==> config.mk <==
export PLATFORM = ihp-sg13g2
export DESIGN_NAME = mult_div_sequencer
export DESIGN_NICKNAME = d
export VERILOG_FILES = /design/src/rtl/multdiv_pkg.sv /design/src/rtl/mult_div_sequencer.sv
export SDC_FILE = /design/constraint.sdc
export NUM_CORES = 1
export LEC_CHECK = 0
export BUFFER_PORTS_ARGS = -buffer_cell sg13g2_buf_2
export CORE_MARGIN = 18
export CORE_UTILIZATION = 50
export DETAILED_ROUTE_END_ITERATION = 12
export GPL_TIMING_DRIVEN = 0
export PLACE_DENSITY_LB_ADDON = 0.12
export SETUP_SLACK_MARGIN = 0.4
export SKIP_LAST_GASP = 1
export SLEW_MARGIN = 25
export SYNTH_ARGS = -nofsm -noshare
export SYNTH_HDL_FRONTEND = slang
export SYNTH_SLANG_ARGS = --single-unit
==> constraint.sdc <==
create_clock -name clock -period 3.6 [get_ports clock]
set_input_delay 0.54 -clock clock [delete_from_list [all_inputs] [get_ports clock]]
set_output_delay 0.54 -clock clock [all_outputs]
set_load 0.02 [all_outputs]
==> src/rtl/multdiv_pkg.sv <==
// multdiv_pkg: op codes, FSM states and default width for the iterative multiply/divide unit.
package multdiv_pkg;
  typedef enum logic [1:0] {MD_MULT, MD_MULTU, MD_DIV, MD_DIVU} md_op_t;
  typedef enum logic [1:0] {MD_IDLE, MD_CALC, MD_FIX} md_state_t;
  localparam int MD_W = 32;
endpackage

==> src/rtl/mult_div_sequencer.sv <==
// mult_div_sequencer: iterative shift-add multiply / restoring divide with HI/LO result registers.
// Optional `define DIV0_TRAP_EN: division by zero skips CALC and pulses div_zero with done.
module mult_div_sequencer
  import multdiv_pkg::*;
#(
  parameter int WIDTH = MD_W
) (
  input  logic             clock,
  input  logic             reset,
  input  logic             start,
  input  logic [1:0]       op,
  input  logic [WIDTH-1:0] a,
  input  logic [WIDTH-1:0] b,
  output logic             busy,
  output logic             done,
  output logic             div_zero,
  output logic [WIDTH-1:0] hi,
  output logic [WIDTH-1:0] lo
);
  localparam int CW = $clog2(WIDTH);
  md_state_t state_q, state_d;
  md_op_t op_q, op_d;
  logic [CW-1:0] cnt_q, cnt_d;
  logic [WIDTH-1:0] acc_hi_q, acc_hi_d, acc_lo_q, acc_lo_d, b_q, b_d, hi_q, hi_d, lo_q, lo_d;
  logic neg_res_q, neg_res_d, neg_rem_q, neg_rem_d, done_q, done_d, dz_q, dz_d, trap_q, trap_d;
  logic trap, sgn, is_div, rem_ge;
  logic [WIDTH:0] mul_sum, rem_sh, rem_sub;
  logic [2*WIDTH-1:0] prod;
`ifdef DIV0_TRAP_EN
  assign trap = op[1] && b == '0;
`else
  assign trap = 1'b0;
`endif
  assign sgn = op == MD_MULT || op == MD_DIV;
  assign is_div = op_q == MD_DIV || op_q == MD_DIVU;
  // Mult and div share {acc_hi, acc_lo}; only the per-step datapath differs.
  assign mul_sum = {1'b0, acc_hi_q} + (acc_lo_q[0] ? {1'b0, b_q} : '0);
  assign rem_sh = {acc_hi_q, acc_lo_q[WIDTH-1]};
  assign rem_ge = rem_sh >= {1'b0, b_q};
  assign rem_sub = rem_sh - {1'b0, b_q};
  assign prod = {acc_hi_q, acc_lo_q};
  always_comb begin
    state_d = state_q;
    op_d = op_q;
    cnt_d = cnt_q;
    acc_hi_d = acc_hi_q;
    acc_lo_d = acc_lo_q;
    b_d = b_q;
    neg_res_d = neg_res_q;
    neg_rem_d = neg_rem_q;
    trap_d = trap_q;
    hi_d = hi_q;
    lo_d = lo_q;
    done_d = 1'b0;
    dz_d = 1'b0;
    case (state_q)
      MD_IDLE: if (start) begin
        op_d = md_op_t'(op);
        acc_hi_d = '0;
        acc_lo_d = sgn && a[WIDTH-1] ? -a : a;
        b_d = sgn && b[WIDTH-1] ? -b : b;
        neg_res_d = sgn && (a[WIDTH-1] ^ b[WIDTH-1]);
        neg_rem_d = sgn && a[WIDTH-1];
        cnt_d = CW'(WIDTH - 1);
        trap_d = trap;
        state_d = trap ? MD_FIX : MD_CALC;
      end
      MD_CALC: begin
        cnt_d = cnt_q - 1'b1;
        {acc_hi_d, acc_lo_d} = is_div
          ? {rem_ge ? rem_sub[WIDTH-1:0] : rem_sh[WIDTH-1:0], acc_lo_q[WIDTH-2:0], rem_ge}
          : {mul_sum, acc_lo_q[WIDTH-1:1]};
        state_d = cnt_q == '0 ? MD_FIX : MD_CALC;
      end
      MD_FIX: begin
        state_d = MD_IDLE;
        done_d = 1'b1;
        dz_d = trap_q;
        if (!trap_q)
          {hi_d, lo_d} = is_div
            ? {neg_rem_q ? -acc_hi_q : acc_hi_q, neg_res_q ? -acc_lo_q : acc_lo_q}
            : (neg_res_q ? -prod : prod);
      end
      default: state_d = MD_IDLE;
    endcase
  end
  always_ff @(posedge clock) begin
    if (reset) begin
      state_q <= MD_IDLE;
      op_q <= MD_MULT;
      cnt_q <= '0;
      acc_hi_q <= '0;
      acc_lo_q <= '0;
      b_q <= '0;
      neg_res_q <= 1'b0;
      neg_rem_q <= 1'b0;
      trap_q <= 1'b0;
      hi_q <= '0;
      lo_q <= '0;
      done_q <= 1'b0;
      dz_q <= 1'b0;
    end else begin
      state_q <= state_d;
      op_q <= op_d;
      cnt_q <= cnt_d;
      acc_hi_q <= acc_hi_d;
      acc_lo_q <= acc_lo_d;
      b_q <= b_d;
      neg_res_q <= neg_res_d;
      neg_rem_q <= neg_rem_d;
      trap_q <= trap_d;
      hi_q <= hi_d;
      lo_q <= lo_d;
      done_q <= done_d;
      dz_q <= dz_d;
    end
  end
  assign busy = state_q != MD_IDLE;
  assign done = done_q;
  assign div_zero = dz_q;
  assign hi = hi_q;
  assign lo = lo_q;
endmodule
==> results of run 1 <==
==> power by group through the flow <==
stage          clock network [mW]  registers [mW]  logic (mW)
2_1_floorplan                   0            2.75       0.734
3_3_place_gp                    0            2.74        1.02
3_5_place_dp                    0            2.75        1.09
4_1_cts                      2.03            2.72        1.11
5_1_grt                      2.13            2.73        1.27
6_report                     2.04            2.72        1.16
==> how the worst max path moves through the flow <==
stage                 from           end  slack (ns)  depth (start not counted)
5_1_grt        acc_lo_q[0]        hi[27]        0.32                         22
4_1_cts               b[0]       b_q[30]        0.41                         19
3_3_place_gp          b[0]       b_q[30]       -0.16                         18
2_1_floorplan         a[1]  acc_lo_q[30]        0.82                         19
3_5_place_dp          b[0]       b_q[30]       -0.21                         18
6_report       acc_lo_q[0]        hi[27]        0.52                         22
==> stage by stage <==
| stage | setup WS, ns | power (mW) |
|---|---|---|
| after detailed placement | -0.2081 | 3.837 |
| after global routing | 0.3229 | 6.128 |
| final | 0.5215 | 5.928 |
| after floorplan | 0.8161 | 3.479 |
| after CTS | 0.4056 | 5.866 |
| after global placement | -0.1614 | 3.759 |
==> worst min-delay path, stage by stage, from the launching register on <==
cell and delay (ns):
dfrbpq_1 0.18, nand2_1 0.04, o21ai_1 0.04
==> placed cells by master, fill, tap and decap left out, types with 21 or more instances in the layout <==
cell	count
a21o_1	21
a21oi_1	212
a221oi_1	23
a22oi_1	42
and2_1	23
buf_1	384
buf_2	174
buf_8	45
dfrbpq_1	171
inv_1	106
nand2_1	201
nand2b_1	52
nand3_1	46
nor2_1	334
nor2b_1	34
nor3_1	118
nor4_1	21
o21ai_1	208
tiehi	171
xnor2_1	193
xor2_1	43
==> per-layer routing <==
layer	track usage, %	wire [um]	vias to the layer above
Metal5	0	153	-
Metal4	2.046	7587	24
Metal1	-	-	8343
Metal2	33.61	37230	7827
Metal3	22.89	35680	842
==> what timing repair did <==
item,CTS,global route
hold endpoints to repair,0,0
hold buffers,0,0
pin swaps,12,28
setup buffers,14,24
resized for setup,24,37
endpoints found under the setup margin,61,55
==> area by class of cell <==
| cell class | count | area (um^2) |
|---|---|---|
| Fill cell | 3048 | 20940 |
| Multi-Input combinational cell | 1677 | 16330 |
| Sequential cell | 171 | 8377 |
| Timing Repair Buffer | 304 | 2569 |
| Buffer | 277 | 2239 |
| Clock buffer | 49 | 1504 |
| Tie cell | 172 | 1248 |
| Inverter | 95 | 517.1 |
| Clock inverter | 11 | 59.88 |
==> state kept, by name, indices dropped and copies added, names as in the netlist <==
register   cells
lo            32
done           1
acc_lo_q      32
op_q           1
cnt_q          5
neg_res_q      1
state_q        2
hi            32
neg_rem_q      1
acc_hi_q      32
b_q           32
==> cell families after synthesis <==
| family | after synthesis | share of synthesized area (%) |
|---|---|---|
| simple gates | 922 | 28.35 |
| compound gates | 514 | 18.08 |
| buf+inv | 372 | 9.991 |
| xor+xnor | 236 | 12.53 |
| flops | 171 | 30.65 |
| mux | 5 | 0.3319 |
| other cells | 2 | 0.05311 |
==> results.yml, run 1 <==
status:
  status: "complete, but fails checks"
  violations: "fanout limit"
pwr:
  p_leak_nw: 1454
  power_frac_clock_pct: 34.4
  switching_power_mw: 1.466
  p_per_area_nw_per_um2: 180.5
  p_seq_share_pct: 45.9
  peakVddDrop_mv: 6.655
  switching_share_pct: 24.74
  comb_power_share_pct: 19.6
  intPower_mw: 4.460
logic_synthesis:
  ys.flop_type: "dfrbpq_1"
  yosysMostFrequentCell: "nor2_1"
  yosysUniqueCellTypes: 34
  synth_top_area_cell: "dfrbpq_1"
  synthTopCellsByCount: "nor2_1, buf_1, a21oi_1, o21ai_1, nand2_1"
  synth_seq_cells: 171
  syn-cell-area_um2: 27330
  syn_inst: 2222
  ys_top_cells_by_area: "dfrbpq_1, xnor2_1, nor2_1, a21oi_1, o21ai_1"
  synth.avg_cell_area_um2: 12.30
  seq_area_frac_synth_pct: 30.65
  synth_top_area_share_pct: 30.65
  ys_warn_count: 1
flow_run:
  drv_cap: 0
routing:
  drt-total-wl_um: 80650
  routedWlPerCell_um: 29.26
  drc: 0
  postRouteAntennaNets: 0
  vias: 17036
  viasPerCell: 6.181
  dr.pass1.iters: 5
  drt_iter0_drc: 1374
worst_setup_path:
  crit_type: "register to register"
  cpMostUsedCell: "nor4_2"
  crit_path_max_incr_delay_ns: 0.22
  crit_family: "simple AND/OR/NAND/NOR gates"
  reg2reg_to: "hi[27]"
  required_ns: 3.85
  startpoint_type: "register"
  path_cells: "buf_8, or4_1, buf_4, or4_1, nor4_2, nand4_1, buf_4, nor4_2, nand4_1, buf_4, nor4_2, nand4_1, buf_2, o21ai_1, buf_8, buf_8, nand2b_2, nor4_2, buf_1, nor2_1, xnor2_1, a21oi_1"
  end_kind: "register"
  arrival_ns: 3.33
  reg2reg_slack_ns: 0.52
  worst-path-buf-inv: 8
  r2r-start: "acc_lo_q[0]"
  slowest_stage: "nor4_2"
  r2r_cells: 22
  crit_path_max_fanout: 8
floorplanning:
  coreArea_um2: 53790
  tapCellCount: 0
  pin_count: 136
  rows: 61
  start_util_pct: 50.81
  die_h_um: 269.8
  fp.dieArea_um2: 72790
  die_x_um: 269.8
finish:
  diodes: 0
  drive_gt1_share_pct: 10.20
  final_util_pct: 61.06
  syn_to_final_growth_pct: 20.17
  fin_area_um2: 32850
  nNetsFinal: 2816
  fin_cells: 2756
timing:
  worstMarginPinSlew_ns: 0.4082
  setup_tns_ns: 0
  fmax_mhz: 324.8
  post-route-period-util_pct: 85.51
  drv_fanout: 1
  skew_ns: 0.01041
  hold_viol: 0
  rsz0062_at_grt: "true"
  slew_headroom_pct: 83.72
  min_period_ns: 3.079
  maxSlewViolCount: 0
  finalSetupViolCount: 0
  whs_ns: 0.2875
global_routing:
  grt_pass1_wl_um: 119200
  grt_max_degree: 17
  antenna_found_initial: 0
  grt_use_total_pct: 14.31
  grt_pass1_vias: 16419
  gr-total-overflow: 0
hold_path:
  whs_endpoint: "hi[30]"
  hold_depth: 2
  min-delay-start: "hi[30]"
  hold_class: "register to register"
placement:
  dp_hpwl_um: 64920
  post_dp_cell_area_um2: 30720
  placedCellCount: 2658
  gp_congestion: 0.5418
  port_buffers: 122
clock_tree:
  insertion_delay_ns: 0.39
  cts_num_sinks: 171
  clk_path_buf_depth: 3
  cts_root_buf: "buf_8"
  cts_made_buffers: 49
  cts_tree: "built"
  htree_num_levels: 5
  clk_pin_slew_worst_paths_ns: 0.03
Power figures use the tool's default switching activity.
==> inputs of run 2 (changes only) <==
CORE_UTILIZATION = 53   (was 50)
==> results.yml, run 2 (synthesis results as in run 1) <==
status:
  status: "complete, but fails checks"
  violations: "fanout limit"
timing:
  min_period_ns: 3.130
  slew_headroom_pct: 82.68
  drv_fanout: 1
  post-route-period-util_pct: 86.95
  worstMarginPinSlew_ns: 0.4342
  rsz0062_at_grt: "true"
  fin_ws_ns: 0.4698
  fmax_mhz: 319.5
  skew_ns: 0.02223
  hold_viol: 0
  finalSetupViolCount: 0
  maxSlewViolCount: 0
finish:
  final_common_cell: "buf_1"
  syn_to_final_growth_pct: 20.41
  final_util_pct: 65.14
  nNetsFinal: 2828
  fin_cells: 2768
  final_cell_mix: "buf_1, nor2_1, a21oi_1, o21ai_1, nand2_1"
  drive_gt1_share_pct: 9.935
  diodes: 0
  fin_area_um2: 32910
  fillers: 2752
clock_tree:
  cts_made_buffers: 49
  cts_num_sinks: 171
  insertion_delay_ns: 0.39
  cts_root_buf: "buf_8"
  clk_pin_slew_worst_paths_ns: 0.03
  cts_hold_buf: 0
  clk_path_buf_depth: 3
  cts_tree: "built"
  htree_num_levels: 5
global_routing:
  grt_max_degree: 17
  grt_pass1_wl_um: 118000
  grt_use_total_pct: 14.84
  grt_pass1_vias: 16368
  antenna_found_initial: 0
  gr-total-overflow: 0
worst_setup_path:
  slowest_stage: "a221oi_1"
  reg2reg_to: "acc_hi_q[28]"
  path_cells: "buf_2, buf_1, a22oi_1, or3_1, buf_1, nand3_1, a21o_1, o21ai_1, nand2b_1, a221oi_1, o21ai_1, buf_1, o21ai_1, o21ai_1, buf_2, o21ai_1, nand2_1, xnor2_1, a221oi_1, nand4_1"
  r2r_cells: 20
  worstSetupEndpoint: "acc_hi_q[28]"
  crit_type: "register to register"
  cpMostUsedCell: "o21ai_1"
  r2r-start: "acc_hi_q[1]"
  crit_path_max_incr_delay_ns: 0.28
  crit_path_max_fanout: 8
  required_ns: 3.83
  arrival_ns: 3.36
  end_kind: "register"
  startpoint: "acc_hi_q[1]"
  reg2reg_slack_ns: 0.47
  startpoint_type: "register"
floorplanning:
  start_util_pct: 54.09
  rows: 59
  fp.dieArea_um2: 69220
  pin_count: 136
  tapCellCount: 0
  die_x_um: 263.1
  die_h_um: 263.1
  coreArea_um2: 50530
routing:
  dr.pass1.iters: 5
  dr_wl_metal4_um: 8268
  drt-total-wl_um: 79480
  wl_metal2_um: 35510
  routedWlPerCell_um: 28.71
  postRouteAntennaNets: 0
  drt_iter0_drc: 1677
  wl_metal3_um: 35370
  drc: 0
  viasPerCell: 6.270
  vias: 17354
placement:
  dp_hpwl_um: 63880
  port_buffers: 122
  placedCellCount: 2658
  post_dp_cell_area_um2: 30720
  gp_congestion: 0.5494
  place_ws_ns: -0.1550
hold_path:
  hold_class: "register to register"
  min-delay-start: "hi[29]"
pwr:
  totalPowerFinal_mw: 5.926
  p_per_area_nw_per_um2: 180.0
  peakVddDrop_mv: 7.567
  p_leak_nw: 1254
flow_run:
  drv_cap: 0
## run 2: routing by layer
layer   GRT usage, %  share of wire (%)  vias to the layer above
Metal5             0               0.41                        -
Metal4         1.816                 10                       47
Metal3         23.75                 45                     1024
Metal2         35.12                 45                     7910
Metal1             -                  -                     8373
## run 2: how the worst min path moves through the flow
stage | slack (ns) | depth (start not counted) | endpoint
finish | 0.28 | 2 | hi[29]
floorplan | 0.26 | 1 | state_q[1]
global placement | 0.27 | 2 | hi[30]
CTS | 0.28 | 2 | hi[29]
global route | 0.31 | 2 | hi[29]
detailed placement | 0.28 | 2 | hi[29]
## run 2: report_power, final
part | internal [mW] | switching [mW]
combinational | 0.432 | 0.736
sequential | 2.70 | 0.0227
clock | 1.33 | 0.705
## run 2: area by class of cell
type                    count  area [um^2]  area share (%)
repair buffers            316         2656           8.071
clock buffers              49         1504           4.570
clock inverters            11        59.88          0.1819
inverters                  95        517.1           1.571
tie cells                 172         1248           3.793
plain buffers             277         2253           6.847
multi-input cells        1677        16300           49.51
flip-flops and latches    171         8377           25.45
## run 2: critical path: cells and delay by family, from the launching register on
family | cells | cell delay (ns)
AO/OA/AOI/OAI | 9 | 1.43
flip-flops | 1 | 0.17
AND/OR/NAND/NOR | 5 | 0.64
buffers and inverters | 5 | 0.61
XOR/XNOR | 1 | 0.12
## run 2: through the flow
step	hold WS, ns	TNS (ns)
global route	0.3072	0
finish	0.2809	0
global placement	0.2750	-0.2189
CTS	0.2834	0
floorplan	0.2642	0
detailed placement	0.2759	-1.551
## run 2: repair_timing
item	in CTS	in global routing
gates resized for setup	22	33
gates cloned	0	0
setup buffers	11	39
endpoints found under the setup margin	55	57
pin swaps	12	31
hold endpoints to repair	0	0
==> inputs of run 3 (changes only) <==
CORE_UTILIZATION = 62   (was 53)
clock period = 3.4 ns   (was 3.6 ns; I/O delays follow)
==> results.yml, run 3 (synthesis results as in run 1) <==
hold_path:
  whs_endpoint: "hi[15]"
  min-delay-start: "hi[15]"
  hold_depth: 2
  hold_class: "register to register"
placement:
  gp_congestion: 0.5590
  port_buffers: 122
  place_ws_ns: -0.4010
  dp_hpwl_um: 62430
floorplanning:
  die_h_um: 246.0
  rows: 55
  start_util_pct: 62.82
  pin_count: 136
  coreArea_um2: 43510
  fp.dieArea_um2: 60500
  tapCellCount: 0
  die_x_um: 246.0
routing:
  drt-total-wl_um: 79770
  dr.pass1.iters: 5
  vias: 17794
  drc: 0
  viasPerCell: 6.426
  drt_iter0_drc: 1849
  postRouteAntennaNets: 0
  routedWlPerCell_um: 28.81
global_routing:
  grt_max_degree: 17
  grt_pass1_vias: 16576
  grt_pass1_wl_um: 118600
  antenna_found_initial: 0
  grt_use_total_pct: 16.92
  gr-total-overflow: 0
worst_setup_path:
  reg2reg_to: "hi[26]"
  crit_path_max_fanout: 8
  arrival_ns: 3.30
  crit_type: "register to register"
  required_ns: 3.65
  r2r-start: "acc_lo_q[1]"
  reg2reg_slack_ns: 0.35
  startpoint: "acc_lo_q[1]"
  r2r_cells: 22
  startpoint_type: "register"
  end_kind: "register"
timing:
  whs_ns: 0.3032
  min_period_ns: 3.051
  setup_tns_ns: 0
  rsz0062_at_grt: "true"
  drv_fanout: 1
  finalSetupViolCount: 0
  maxSlewViolCount: 0
  post-route-period-util_pct: 89.73
  skew_ns: 0.01709
  worstMarginPinSlew_ns: 0.3955
  fin_ws_ns: 0.3491
  fmax_mhz: 327.8
  hold_viol: 0
  slew_headroom_pct: 84.23
clock_tree:
  clk_pin_slew_worst_paths_ns: 0.03
  cts_made_buffers: 49
  cts_hold_buf: 0
  cts_num_sinks: 171
  clk_path_buf_depth: 3
  cts_tree: "built"
  htree_num_levels: 5
  insertion_delay_ns: 0.39
  cts_root_buf: "buf_8"
finish:
  drive_gt1_share_pct: 11.56
  syn_to_final_growth_pct: 21.73
  nNetsFinal: 2829
  diodes: 0
  final_cell_mix: "buf_1, nor2_1, o21ai_1, a21oi_1, nand2_1"
  final_common_cell: "buf_1"
flow_run:
  drv_cap: 0
pwr:
  p_per_area_nw_per_um2: 190.2
  peakVddDrop_mv: 4.084
  p_leak_nw: 835.8
status:
  violations: "fanout limit"
  status: "complete, but fails checks"
run 3: cell types whose count changed in the layout (fill, tap and decap cells not counted), moves of 3 or more:
| cell | change |
|---|---|
| nor4_1 | -3 |
| nor2_1 | -5 |
| buf_1 | -19 |
| a21oi_1 | -4 |
| nor2_2 | +5 |
| nor4_2 | +3 |
| buf_8 | +6 |
| a21oi_2 | +4 |
| buf_4 | +12 |
| nor3_2 | +4 |
| nor3_1 | -4 |
run 3: critical path, stage by stage, from the launching register on:
cell	delay, ns
dfrbpq_1	0.18
buf_8	0.07
or4_1	0.24
buf_8	0.09
or4_1	0.19
nor4_2	0.13
nand4_1	0.14
buf_4	0.10
nor4_2	0.13
nand4_1	0.15
buf_4	0.11
nor4_2	0.13
nand4_1	0.16
buf_2	0.12
o21ai_1	0.12
buf_8	0.11
buf_8	0.08
buf_8	0.07
buf_8	0.08
o21ai_1	0.06
xnor2_1	0.22
nand2_1	0.12
a21oi_1	0.08
run 3: worst max path at each step:
stage | to | slack (ns) | cells past startpoint
final | hi[26] | 0.35 | 22
after detailed placement | acc_hi_q[10] | -0.40 | 23
after global placement | b_q[30] | -0.21 | 18
after floorplan | acc_lo_q[30] | 0.65 | 19
after global routing | hi[26] | 0.22 | 22
after CTS | hi[26] | 0.32 | 22
run 3: stage by stage:
step	util, %	cells	power [mW]	cell area [um^2]
6_report	76.47	2769	6.328	33270
4_1_cts	75.25	2747	6.225	32740
5_1_grt	76.47	2769	6.519	33270
2_1_floorplan	-	2392	3.684	28570
3_3_place_gp	68.20	2514	3.957	29670
3_5_place_dp	70.60	2658	4.049	30720
run 3: cell type report:
cell class | count | area (um^2)
Multi-Input combinational cell | 1677 | 16420
Fill cell | 2025 | 10240
Sequential cell | 171 | 8379
Timing Repair Buffer | 317 | 2816
Buffer | 277 | 2326
Clock buffer | 49 | 1504
Tie cell | 172 | 1248
Inverter | 95 | 520.7
Clock inverter | 11 | 59.88
run 3: what timing repair did:
item                                    4_1_cts  5_1_grt
endpoints found under the setup margin       71       72
pin swaps                                    36       51
gates resized for setup                      53       73
setup buffers                                29       22
run 3: per-layer routing:
layer,vias up,track usage (%),share of wire [%],wire [um]
Metal5,-,0.03962,0.33,260
Metal4,36,2.996,14,10900
Metal3,1318,25.25,42,33460
Metal2,8066,41.54,44,35140
Metal1,8374,-,-,-
run 3: power breakdown:
group          switching, mW  internal, mW
clock network          0.745          1.41
registers             0.0247          2.86
logic                  0.801         0.489
